--- src/rtl/recip_share_sched.sv ---
// Shares one iterative reciprocal unit among NUM_REQ requesters: round-robin grant,
// single-launch control, zero-operand bypass and hung-unit timeout.
module recip_share_sched #(
    parameter int unsigned NUM_REQ = 4,
    parameter int unsigned DATA_W  = 32,
    parameter int unsigned TIMEOUT = 63,
    localparam int unsigned ID_W   = (NUM_REQ > 1) ? $clog2(NUM_REQ) : 1
) (
    input  logic                      i_clk,
    input  logic                      i_rst,
    input  logic [NUM_REQ-1:0]        i_req_valid,
    input  logic [NUM_REQ*DATA_W-1:0] i_req_data,
    output logic [NUM_REQ-1:0]        o_req_ready,
    output logic                      o_unit_start,
    output logic [DATA_W-1:0]         o_unit_operand,
    input  logic                      i_unit_done,
    input  logic [DATA_W-1:0]         i_unit_result,
    output logic                      o_rsp_valid,
    output logic [ID_W-1:0]           o_rsp_id,
    output logic [DATA_W-1:0]         o_rsp_data,
    output logic                      o_rsp_err,
    input  logic                      i_rsp_ready,
    output logic                      o_busy
);

    localparam logic [7:0] TIMEOUT_CNT = 8'(TIMEOUT);
    localparam logic [ID_W:0] NUM_REQ_W = (ID_W + 1)'(NUM_REQ);

    typedef enum logic [1:0] {
        StIdle,
        StLaunch,
        StWait,
        StResp
    } state_e;

    state_e              state_q, state_d;
    logic [ID_W-1:0]     rr_ptr_q, rr_ptr_d;
    logic [7:0]          cnt_q, cnt_d;
    logic [ID_W-1:0]     id_q, id_d;
    logic [DATA_W-1:0]   operand_q, operand_d;
    logic [DATA_W-1:0]   rsp_data_q, rsp_data_d;
    logic                rsp_err_q, rsp_err_d;
    logic                start_q, start_d;

    logic                grant_found;
    logic [ID_W-1:0]     grant_idx;
    logic [DATA_W-1:0]   grant_operand;

    // Round-robin search starting at rr_ptr_q, wrapping at NUM_REQ.
    always_comb begin
        logic [ID_W:0] idx;
        grant_found = 1'b0;
        grant_idx   = '0;
        idx         = '0;
        for (int unsigned i = 0; i < NUM_REQ; i++) begin
            idx = {1'b0, rr_ptr_q} + (ID_W + 1)'(i);
            if (idx >= NUM_REQ_W) begin
                idx = idx - NUM_REQ_W;
            end
            if (!grant_found && i_req_valid[idx[ID_W-1:0]]) begin
                grant_found = 1'b1;
                grant_idx   = idx[ID_W-1:0];
            end
        end
    end

    assign grant_operand = i_req_data[grant_idx*DATA_W +: DATA_W];

    always_comb begin
        o_req_ready = '0;
        if (state_q == StIdle && grant_found) begin
            o_req_ready[grant_idx] = 1'b1;
        end
    end

    always_comb begin
        state_d    = state_q;
        rr_ptr_d   = rr_ptr_q;
        cnt_d      = cnt_q;
        id_d       = id_q;
        operand_d  = operand_q;
        rsp_data_d = rsp_data_q;
        rsp_err_d  = rsp_err_q;
        start_d    = 1'b0;

        unique case (state_q)
            StIdle: begin
                if (grant_found) begin
                    id_d      = grant_idx;
                    operand_d = grant_operand;
                    if (grant_operand == '0) begin
                        rsp_data_d = '1;
                        rsp_err_d  = 1'b1;
                        state_d    = StResp;
                    end else begin
                        start_d = 1'b1;
                        state_d = StLaunch;
                    end
                end
            end
            StLaunch: begin
                cnt_d   = '0;
                state_d = StWait;
            end
            StWait: begin
                cnt_d = cnt_q + 8'd1;
                // A completion arriving on the timeout cycle still counts as success.
                if (i_unit_done) begin
                    rsp_data_d = i_unit_result;
                    rsp_err_d  = 1'b0;
                    state_d    = StResp;
                end else if (cnt_q == TIMEOUT_CNT) begin
                    rsp_data_d = '0;
                    rsp_err_d  = 1'b1;
                    state_d    = StResp;
                end
            end
            StResp: begin
                if (i_rsp_ready) begin
                    rr_ptr_d = (id_q == ID_W'(NUM_REQ - 1)) ? '0 : id_q + 1'b1;
                    state_d  = StIdle;
                end
            end
            default: state_d = StIdle;
        endcase
    end

    always_ff @(posedge i_clk) begin
        if (i_rst) begin
            state_q    <= StIdle;
            rr_ptr_q   <= '0;
            cnt_q      <= '0;
            id_q       <= '0;
            operand_q  <= '0;
            rsp_data_q <= '0;
            rsp_err_q  <= 1'b0;
            start_q    <= 1'b0;
        end else begin
            state_q    <= state_d;
            rr_ptr_q   <= rr_ptr_d;
            cnt_q      <= cnt_d;
            id_q       <= id_d;
            operand_q  <= operand_d;
            rsp_data_q <= rsp_data_d;
            rsp_err_q  <= rsp_err_d;
            start_q    <= start_d;
        end
    end

    assign o_unit_start   = start_q;
    assign o_unit_operand = operand_q;
    assign o_rsp_valid    = (state_q == StResp);
    assign o_rsp_id       = id_q;
    assign o_rsp_data     = rsp_data_q;
    assign o_rsp_err      = rsp_err_q;
    assign o_busy         = (state_q != StIdle);

endmodule
--- config.mk ---
export PLATFORM = asap7
export DESIGN_NAME = recip_share_sched
export DESIGN_NICKNAME = d
export VERILOG_FILES = /design/src/rtl/recip_share_sched.sv
export SDC_FILE = /design/constraint.sdc
export NUM_CORES = 1
export LEC_CHECK = 0
export BUFFER_PORTS_ARGS = -buffer_cell BUFx2_ASAP7_75t_R
export CORE_AREA = 1.5 1.5 15 15.2
export CORNER = TC
export CTS_CLUSTER_DIAMETER = 20
export DETAILED_ROUTE_END_ITERATION = 16
export DIE_AREA = 0 0 16.5 16.7
export PLACE_DENSITY = 0.79
export SYNTH_ARGS = -nofsm -noshare
export SYNTH_HDL_FRONTEND = slang
export SYNTH_SLANG_ARGS = --single-unit
--- constraint.sdc ---
# times in ps, capacitances in fF
create_clock -name i_clk -period 780 [get_ports i_clk]
set_input_delay 117 -clock i_clk [delete_from_list [all_inputs] [get_ports i_clk]]
set_output_delay 117 -clock i_clk [all_outputs]
set_load 5 [all_outputs]
==> impl_metrics.toml, run 1 <==
[logic_synthesis]
postSynthAreaPerCell_um2 = 0.128
ys_seq_elements = 80
ys_types = 32
syn_area_um2 = 88.7
synth_cells = 691
synth_nets = 859
yosysWarnings = 1
seq_area_frac_synth = 0.263

[clock_network]
cts_buffers = 9
cts_tree = "done"
cts.htree.levels = 3
cts_setup_buffers = 0
cts_hold_buf = 0
root_buffer = "BUFx4"
cts_buffer_depth = 2
cts_resized = 0
clk_latency_ps = 65
clock-sinks = 80
path_clk_slew_ps = 26

[worst_setup_path]
worstSetupPathType = "input port to output port"
startpoint_type = "input port"
endpoint_kind = "output port"
worst-r2r-cell-count = 9
arrival_ps = 406
crit_path_max_fanout = 67
regToRegSetupSlack_ps = 270
crit_required_ps = 663

[floorplanning]
core_area_um2 = 182
die_area_um2 = 276
io_pins = 242
dieHeight_um = 16.7
die_w_um = 16.5
rows = 50
start_util = 0.489

[timing]
hold_viol = 0
fin_crit_sh = 0.671
rsz0062_at_grt = "false"
period_minus_slack_ps = 523
setup_viol = 0
slew_headroom = 0.235
slew_viol_final = 0
setup_ws_ps = 257
fin_skew_ps = 4.89
max_freq_mhz = 1910
finalSetupTns_ps = 0
tightest_slew_ps = 245

[global_routing]
top_usage_layer = "M2"
grt_first_pass_wirelength_um = 3540
gr-usage-m4 = 0.0642
grt_overflow = 0
m3_usage = 0.178
use_m2 = 0.211
grt_max_degree = 75
grt_use_total = 0.0996
grt_pass1_vias = 6841

[layout]
drive_gt1_frac = 0.586
final_area_um2 = 105
area_delta_synth_final_pct = 18.5
fin_nets = 1049
final_util = 0.579
fill_cells = 1032
antennaDiodeCount = 0

[power_and_ir_drop]
p_sw_frac = 0.362
clockPowerShare = 0.187
peakVddDrop_mv = 1.16
powerDensity_mw_per_mm2 = 4100
p_sw_w = 0.000156
p_leak_nw = 88.9
p_comb_frac = 0.454
p_seq_frac = 0.359
p_int_w = 0.000275

[place]
placed_area_um2 = 103
hpwlAfterDp_um = 1770
routabilityCongestion = 0.571
pre_cts_ws_ps = 229
portBuffers = 241

[route]
wl_per_cell_um = 2.40
drt-vias-per-instance = 7.63
ant_nets = 0
wl_um = 2360
num_vias = 7523
drc_errors = 0
first_pass_iters = 3
drt-initial-drc-count = 240

[run_status]
status = "finished clean"

[flow_run]
cap_violations = 0

[worst_hold_path]
whs_path_depth = 2
holdCritPathClass = "register to register"
worst max-delay path, stage by stage:
cell,delay (ps)
BUFx2,18
INVx2,9
OA211x2,40
OAI21x1,14
BUFx3,87
AND3x1,54
BUFx2,29
layer usage:
layer,wire length [µm],vias up
M1,-,2907
M2,817,3942
M3,1010,538
M4,403,132
M5,131,4
M6,0,0
M7,0,-
layout by cell type (no fill, tap or decap):
| master | count |
|---|---|
| AND2x2 | 42 |
| AND3x1 | 35 |
| AND4x1 | 4 |
| AND4x2 | 1 |
| AO211x2 | 64 |
| AO21x1 | 105 |
| AO21x2 | 32 |
| AO221x1 | 4 |
| AO32x1 | 2 |
| AOI211x1 | 1 |
| AOI21x1 | 4 |
| AOI221x1 | 1 |
| AOI22x1 | 16 |
| BUFx10 | 2 |
| BUFx2 | 242 |
| BUFx3 | 6 |
| BUFx4 | 9 |
| BUFx4f | 1 |
| DFFHQNx1 | 80 |
| INVx1 | 82 |
| INVx2 | 3 |
| INVx3 | 2 |
| INVx6 | 1 |
| NAND2x1 | 8 |
| NAND2x2 | 1 |
| NOR2x1 | 6 |
| NOR3x2 | 1 |
| OA211x2 | 103 |
| OA21x2 | 6 |
| OAI21x1 | 4 |
| OR2x2 | 1 |
| OR3x1 | 11 |
| OR4x1 | 4 |
| XOR2x2 | 2 |
power by group through the flow:
stage	combinational [W]	sequential, W	clock (W)
after floorplan	0.000156	0.000158	0
after global placement	0.000195	0.000160	0
after detailed placement	0.000196	0.000160	0
after CTS	0.000196	0.000155	0.0000817
after global routing	0.000204	0.000156	0.0000853
final	0.000196	0.000155	0.0000805
stage by stage:
step	power (W)	hold WS (ps)	cells
finish	0.000431	71.2	986
global route	0.000445	74.5	986
CTS	0.000433	71.6	986
detailed placement	0.000356	70.4	970
global placement	0.000355	70.9	970
floorplan	0.000314	68.0	691
path summary, 6_finish.rpt:
check,startpoint,end
max,i_req_valid[1],o_req_ready[0]
min reg2reg,cnt_q[7],cnt_q[7]
min,cnt_q[7],cnt_q[7]
max reg2reg,rr_ptr_q[0],o_rsp_err
area by class of cell:
class	count	area (µm²)	area share
clock inverters	3	0.262	0.00250
inverters	85	3.76	0.0358
well taps	100	2.92	0.0278
clock buffers	13	1.52	0.0144
flip-flops and latches	80	23.3	0.222
multi-input cells	458	55.2	0.525
repair buffers	247	18.1	0.172
sequential cells by signal (all words and copies together), names as in the netlist:
signal,cells
cnt_q,8
o_unit_operand,32
o_rsp_id,2
o_unit_start,1
rr_ptr_q,2
o_rsp_data,32
state_q,2
o_rsp_err,1
synthesized netlist by cell type:
master,count,area share
INVx2,2,0.0013
AO221x1,4,0.0066
NOR3x2,1,0.0033
OAI21x1,4,0.0053
AO21x2,31,0.036
XOR2x2,2,0.0036
BUFx4f,5,0.0066
AOI211x1,1,0.0020
AOI21x1,4,0.0053
NOR2x1,6,0.0059
AOI221x1,1,0.0023
AND2x2,42,0.041
NAND2x1,8,0.0079
AND3x1,35,0.035
AOI22x1,16,0.026
BUFx2,44,0.036
AO21x1,106,0.10
BUFx6f,11,0.018
OA211x2,103,0.14
AND4x1,4,0.0046
INVx1,83,0.041
BUFx12f,2,0.0059
OR3x1,11,0.011
OA21x2,6,0.0069
OR2x2,1,0.00099
NAND2x2,1,0.0016
AO32x1,2,0.0026
BUFx3,6,0.0059
DFFHQNx1,80,0.26
AND4x2,1,0.0013
AO211x2,64,0.17
OR4x1,4,0.0046
cell families (layout without fill, tap and decap cells):
family	count (synthesis)	after routing	synth area share
AOI/OAI and AO/OA	342	342	0.501
buffers and inverters	153	348	0.115
and+or+nand+nor	114	114	0.117
DFF	80	80	0.263
xor gates and xnor gates	2	2	0.00362
No activity file was read; power rests on OpenSTA's default activity.
==> inputs of run 2 (changes only) <==
--- a/config.mk
+++ b/config.mk
@@ -6,12 +6,12 @@
 export NUM_CORES = 1
 export LEC_CHECK = 0
 export BUFFER_PORTS_ARGS = -buffer_cell BUFx2_ASAP7_75t_R
-export CORE_AREA = 1.5 1.5 15 15.2
+export CORE_AREA = 1.5 1.5 15.4 15.6
 export CORNER = TC
 export CTS_CLUSTER_DIAMETER = 20
 export DETAILED_ROUTE_END_ITERATION = 16
-export DIE_AREA = 0 0 16.5 16.7
-export PLACE_DENSITY = 0.79
+export DIE_AREA = 0 0 16.9 17.1
+export PLACE_DENSITY = 0.78
 export SYNTH_ARGS = -nofsm -noshare
 export SYNTH_HDL_FRONTEND = slang
 export SYNTH_SLANG_ARGS = --single-unit
==> constraint.sdc (replaced) <==
# times in ps, capacitances in fF
create_clock -name i_clk -period 461 [get_ports i_clk]
set_input_delay 69.15 -clock i_clk [delete_from_list [all_inputs] [get_ports i_clk]]
set_output_delay 69.15 -clock i_clk [all_outputs]
set_load 5 [all_outputs]
==> impl_metrics.toml, run 2 (same netlist as run 1, synthesis figures left out) <==
[timing]
fin_crit_sh = 0.908
finalSetupTns_ps = 0
hold_viol = 0
max_freq_mhz = 2390
fin_skew_ps = 4.49
hold_ws_ps = 28.5
slew_viol_final = 0
slew_headroom = 0.399
period_minus_slack_ps = 419
rsz0062_at_grt = "false"
setup_viol = 0
tightest_slew_ps = 192

[clock_network]
cts_buffer_depth = 2
cts_tree = "done"
clock-sinks = 80
cts_buffers = 9
cts.htree.levels = 3
root_buffer = "BUFx4"
cts_setup_buffers = 0
clk_latency_ps = 66
cts_hold_buf = 0
cts_resized = 0
path_clk_slew_ps = 27

[worst_setup_path]
endpoint_kind = "register"
cp_num_buf_inv = 2
crit_chain = "AO21x2, NAND2x2, BUFx6f, OA211x2, AO211x2, AOI22x1, AND4x1, AND4x2, BUFx6f, AO21x2"
arrival_ps = 472
cpPeakStageDelay_ps = 76
crit_path_max_fanout = 65
startpoint_type = "register"
cp_top_family = "compound AO/OA/AOI/OAI gates"
crit_slowest_cell = "DFFHQNx1"
crit_required_ps = 514
worstSetupPathType = "register to register"

[layout]
final_cell_mix = "BUFx2 (242), AO21x1 (105), OA211x2 (103), INVx1 (82), DFFHQNx1 (80)"
final_util = 0.562
drive_gt1_frac = 0.594
final_area_um2 = 107
fin_nets = 1067
seq_area_um2 = 23.3
fin_cells = 1006
area_delta_synth_final_pct = 21.1
multi_input_area_um2 = 55.2
fill_cells = 997
final_common_cell = "BUFx2"
antennaDiodeCount = 0

[worst_hold_path]
holdCritPathClass = "input port to register"

[route]
m2Wirelength_um = 894
ant_nets = 0
drt-initial-drc-count = 241
routed-wl-m4_um = 356
wl_per_cell_um = 2.39
top_layer = "M5"
num_vias = 7605
drc_errors = 0
drt-vias-per-instance = 7.56
wl_m3_um = 1030
first_pass_iters = 4
wl_um = 2400

[global_routing]
grt_overflow = 0
grt_first_pass_wirelength_um = 3640
grt_pass1_vias = 6900
grt_use_total = 0.0969
grt_max_degree = 66

[place]
routabilityCongestion = 0.547
dp.cells = 990
hpwlAfterDp_um = 1860
placed_area_um2 = 105
portBuffers = 241

[floorplanning]
io_pins = 242
dieHeight_um = 17.1
core_area_um2 = 191
die_w_um = 16.9
start_util = 0.464
rows = 51
die_area_um2 = 289

[run_status]
status = "finished clean"

[flow_run]
cap_violations = 0

[power_and_ir_drop]
peakVddDrop_mv = 2.02
powerDensity_mw_per_mm2 = 6920
p_leak_nw = 93.0
==> run 2: worst reg2reg max path, delay by kind of cell (launching register included) <==
family	cells	stage delay [ps]
flip-flops	1	76
AND/OR/NAND/NOR	3	88
AO/OA/AOI/OAI	5	184
buffers and inverters	2	59
==> run 2: stage by stage <==
stage | total power, W | setup WS [ps]
global route | 0.000765 | 30.1
global placement | 0.000606 | 49.2
finish | 0.000743 | 42.5
detailed placement | 0.000608 | 46.6
CTS | 0.000745 | 41.5
floorplan | 0.000531 | 78.4
==> run 2: power breakdown <==
| part | internal [W] | switching, W | total (W) |
|---|---|---|---|
| sequential | 0.000251 | 0.00000972 | 0.000261 |
| combinational | 0.000155 | 0.000183 | 0.000338 |
| clock | 0.0000647 | 0.0000796 | 0.000144 |
| total | 0.000471 | 0.000272 | 0.000743 |
==> run 2: routing by layer <==
metal / global-route usage / vias up
M1: - / 2943
M2: 0.217 / 3941
M3: 0.170 / 593
M4: 0.0542 / 128
M5: 0.0367 / 0
M6: 0 / 0
M7: 0 / -
==> run 2: worst paths after layout <==
check	start	endpoint	slack, ps	cells after the start
setup / recovery	rr_ptr_q[0]	o_rsp_data[0]	42	10
hold / removal	i_rst	cnt_q[3]	28	2
setup reg to reg	rr_ptr_q[0]	o_rsp_data[0]	42	10
hold reg to reg	cnt_q[7]	cnt_q[7]	70	2
==> run 2: final cells by class <==
type                    instances  share of cell area
flip-flops and latches         80               0.217
well taps                     102              0.0277
clock buffers                  11              0.0133
inverters                      85              0.0350
repair buffers                265               0.189
clock inverters                 5             0.00421
multi-input cells             458               0.514
==> inputs of run 3 (changes only) <==
--- a/config.mk
+++ b/config.mk
@@ -6,12 +6,12 @@
 export NUM_CORES = 1
 export LEC_CHECK = 0
 export BUFFER_PORTS_ARGS = -buffer_cell BUFx2_ASAP7_75t_R
-export CORE_AREA = 1.5 1.5 15.4 15.6
+export CORE_AREA = 1.5 1.5 15 15.2
 export CORNER = TC
 export CTS_CLUSTER_DIAMETER = 20
 export DETAILED_ROUTE_END_ITERATION = 16
-export DIE_AREA = 0 0 16.9 17.1
-export PLACE_DENSITY = 0.78
+export DIE_AREA = 0 0 16.5 16.7
+export PLACE_DENSITY = 0.79
 export SYNTH_ARGS = -nofsm -noshare
 export SYNTH_HDL_FRONTEND = slang
 export SYNTH_SLANG_ARGS = --single-unit
==> constraint.sdc (replaced) <==
# times in ps, capacitances in fF
create_clock -name i_clk -period 420 [get_ports i_clk]
set_input_delay 63 -clock i_clk [delete_from_list [all_inputs] [get_ports i_clk]]
set_output_delay 63 -clock i_clk [all_outputs]
set_load 5 [all_outputs]
==> impl_metrics.toml, run 3 (same netlist as run 1, synthesis figures left out) <==
[floorplanning]
dieHeight_um = 16.7
die_w_um = 16.5
core_area_um2 = 182
die_area_um2 = 276
rows = 50
io_pins = 242
start_util = 0.489

[worst_setup_path]
startpoint_type = "register"
crit_chain = "BUFx3, NAND2x1, OA211x2, OA21x2, BUFx6f, AO211x2, AOI22x1, AND4x1, AND4x2, BUFx6f, OA21x2"
cpPeakStageDelay_ps = 67
cp_top_family = "compound AO/OA/AOI/OAI gates"
worstSetupPathType = "register to register"
endpoint_kind = "register"
arrival_ps = 460
crit_path_max_fanout = 15
cp_num_buf_inv = 3
crit_slowest_cell = "DFFHQNx1"
crit_required_ps = 473

[clock_network]
cts_hold_buf = 0
cts_tree = "done"
cts_buffer_depth = 2
cts_resized = 0
clock-sinks = 80
path_clk_slew_ps = 26
cts_setup_buffers = 0
clk_latency_ps = 64
root_buffer = "BUFx4"
cts.htree.levels = 3
cts_buffers = 9

[route]
drt-vias-per-instance = 7.64
wl_um = 2420
ant_nets = 0
num_vias = 7724
drc_errors = 0
wl_per_cell_um = 2.40
drt-initial-drc-count = 292
first_pass_iters = 4

[power_and_ir_drop]
p_seq_frac = 0.354
p_int_w = 0.000515
peakVddDrop_mv = 2.37
p_comb_frac = 0.464
p_sw_frac = 0.363
powerDensity_mw_per_mm2 = 7480
p_leak_nw = 94.3
p_sw_w = 0.000293
clockPowerShare = 0.182
power_w = 0.000808

[global_routing]
grt_overflow = 0
grt_first_pass_wirelength_um = 3600
grt_max_degree = 43
grt_use_total = 0.101
grt_pass1_vias = 6936

[layout]
final_cell_mix = "BUFx2 (243), AO21x1 (105), OA211x2 (103), INVx1 (82), DFFHQNx1 (80)"
seq_area_um2 = 23.3
antennaDiodeCount = 0
fill_cells = 975
final_common_cell = "BUFx2"
fin_nets = 1074
multi_input_area_um2 = 55.2
area_delta_synth_final_pct = 21.8
final_util = 0.595
drive_gt1_frac = 0.597

[timing]
slew_headroom = 0.627
hold_ws_ps = 23.7
finalSetupTns_ps = 0
setup_ws_ps = 13.3
slew_viol_final = 0
rsz0062_at_grt = "false"
hold_viol = 0
max_freq_mhz = 2460
period_minus_slack_ps = 407
setup_viol = 0
fin_skew_ps = 4.19
fin_crit_sh = 0.968
tightest_slew_ps = 119

[run_status]
status = "finished clean"

[place]
hpwlAfterDp_um = 1890
routabilityCongestion = 0.583
portBuffers = 241
pre_cts_ws_ps = 12.9

[worst_hold_path]
holdCritPathClass = "input port to register"

[flow_run]
cap_violations = 0
## run 3: worst register-to-register path: cells and delay by family, from the launching register on
kind	cells	stage delay (ps)
AOI/OAI and AO/OA	5	162
buffers and inverters	3	82
DFF	1	67
and+or+nand+nor	3	84
## run 3: worst paths after layout
check             slack, ps         from  cells after the start   endpoint
setup reg to reg         13  rr_ptr_q[0]                     11  o_rsp_err
hold reg to reg          72     cnt_q[3]                      2   cnt_q[3]
setup / recovery         13  rr_ptr_q[0]                     11  o_rsp_err
hold / removal           24        i_rst                      2   cnt_q[3]
## run 3: metal layers
metal,global-route usage,wire (µm),up-vias
M1,-,-,2957
M2,0.217,844,4027
M3,0.187,1070,605
M4,0.0593,395,133
M5,0.0326,117,2
M6,0,0,0
M7,0,0,-
## run 3: power groups by stage
| stage | Combinational (W) | Sequential, W | Clock [W] |
|---|---|---|---|
| floorplan | 0.000289 | 0.000294 | 0 |
| global route | 0.000389 | 0.000287 | 0.000156 |
| CTS | 0.000375 | 0.000286 | 0.000149 |
| detailed placement | 0.000374 | 0.000296 | 0 |
| global placement | 0.000372 | 0.000296 | 0 |
| finish | 0.000375 | 0.000286 | 0.000147 |
## run 3: per-stage QoR
step	area, µm²	instances
6_report	108	1011
3_3_place_gp	106	993
4_1_cts	108	1009
3_5_place_dp	106	993
5_1_grt	108	1011
2_1_floorplan	88.7	691
## run 3: cell type report
cell class / count / share of cell area
multi-input combinational: 458 / 0.511
sequential: 80 / 0.216
timing repair buffer: 272 / 0.195
inverter: 85 / 0.0348
tap: 100 / 0.0270
clock buffer: 13 / 0.0136
clock inverter: 3 / 0.00256
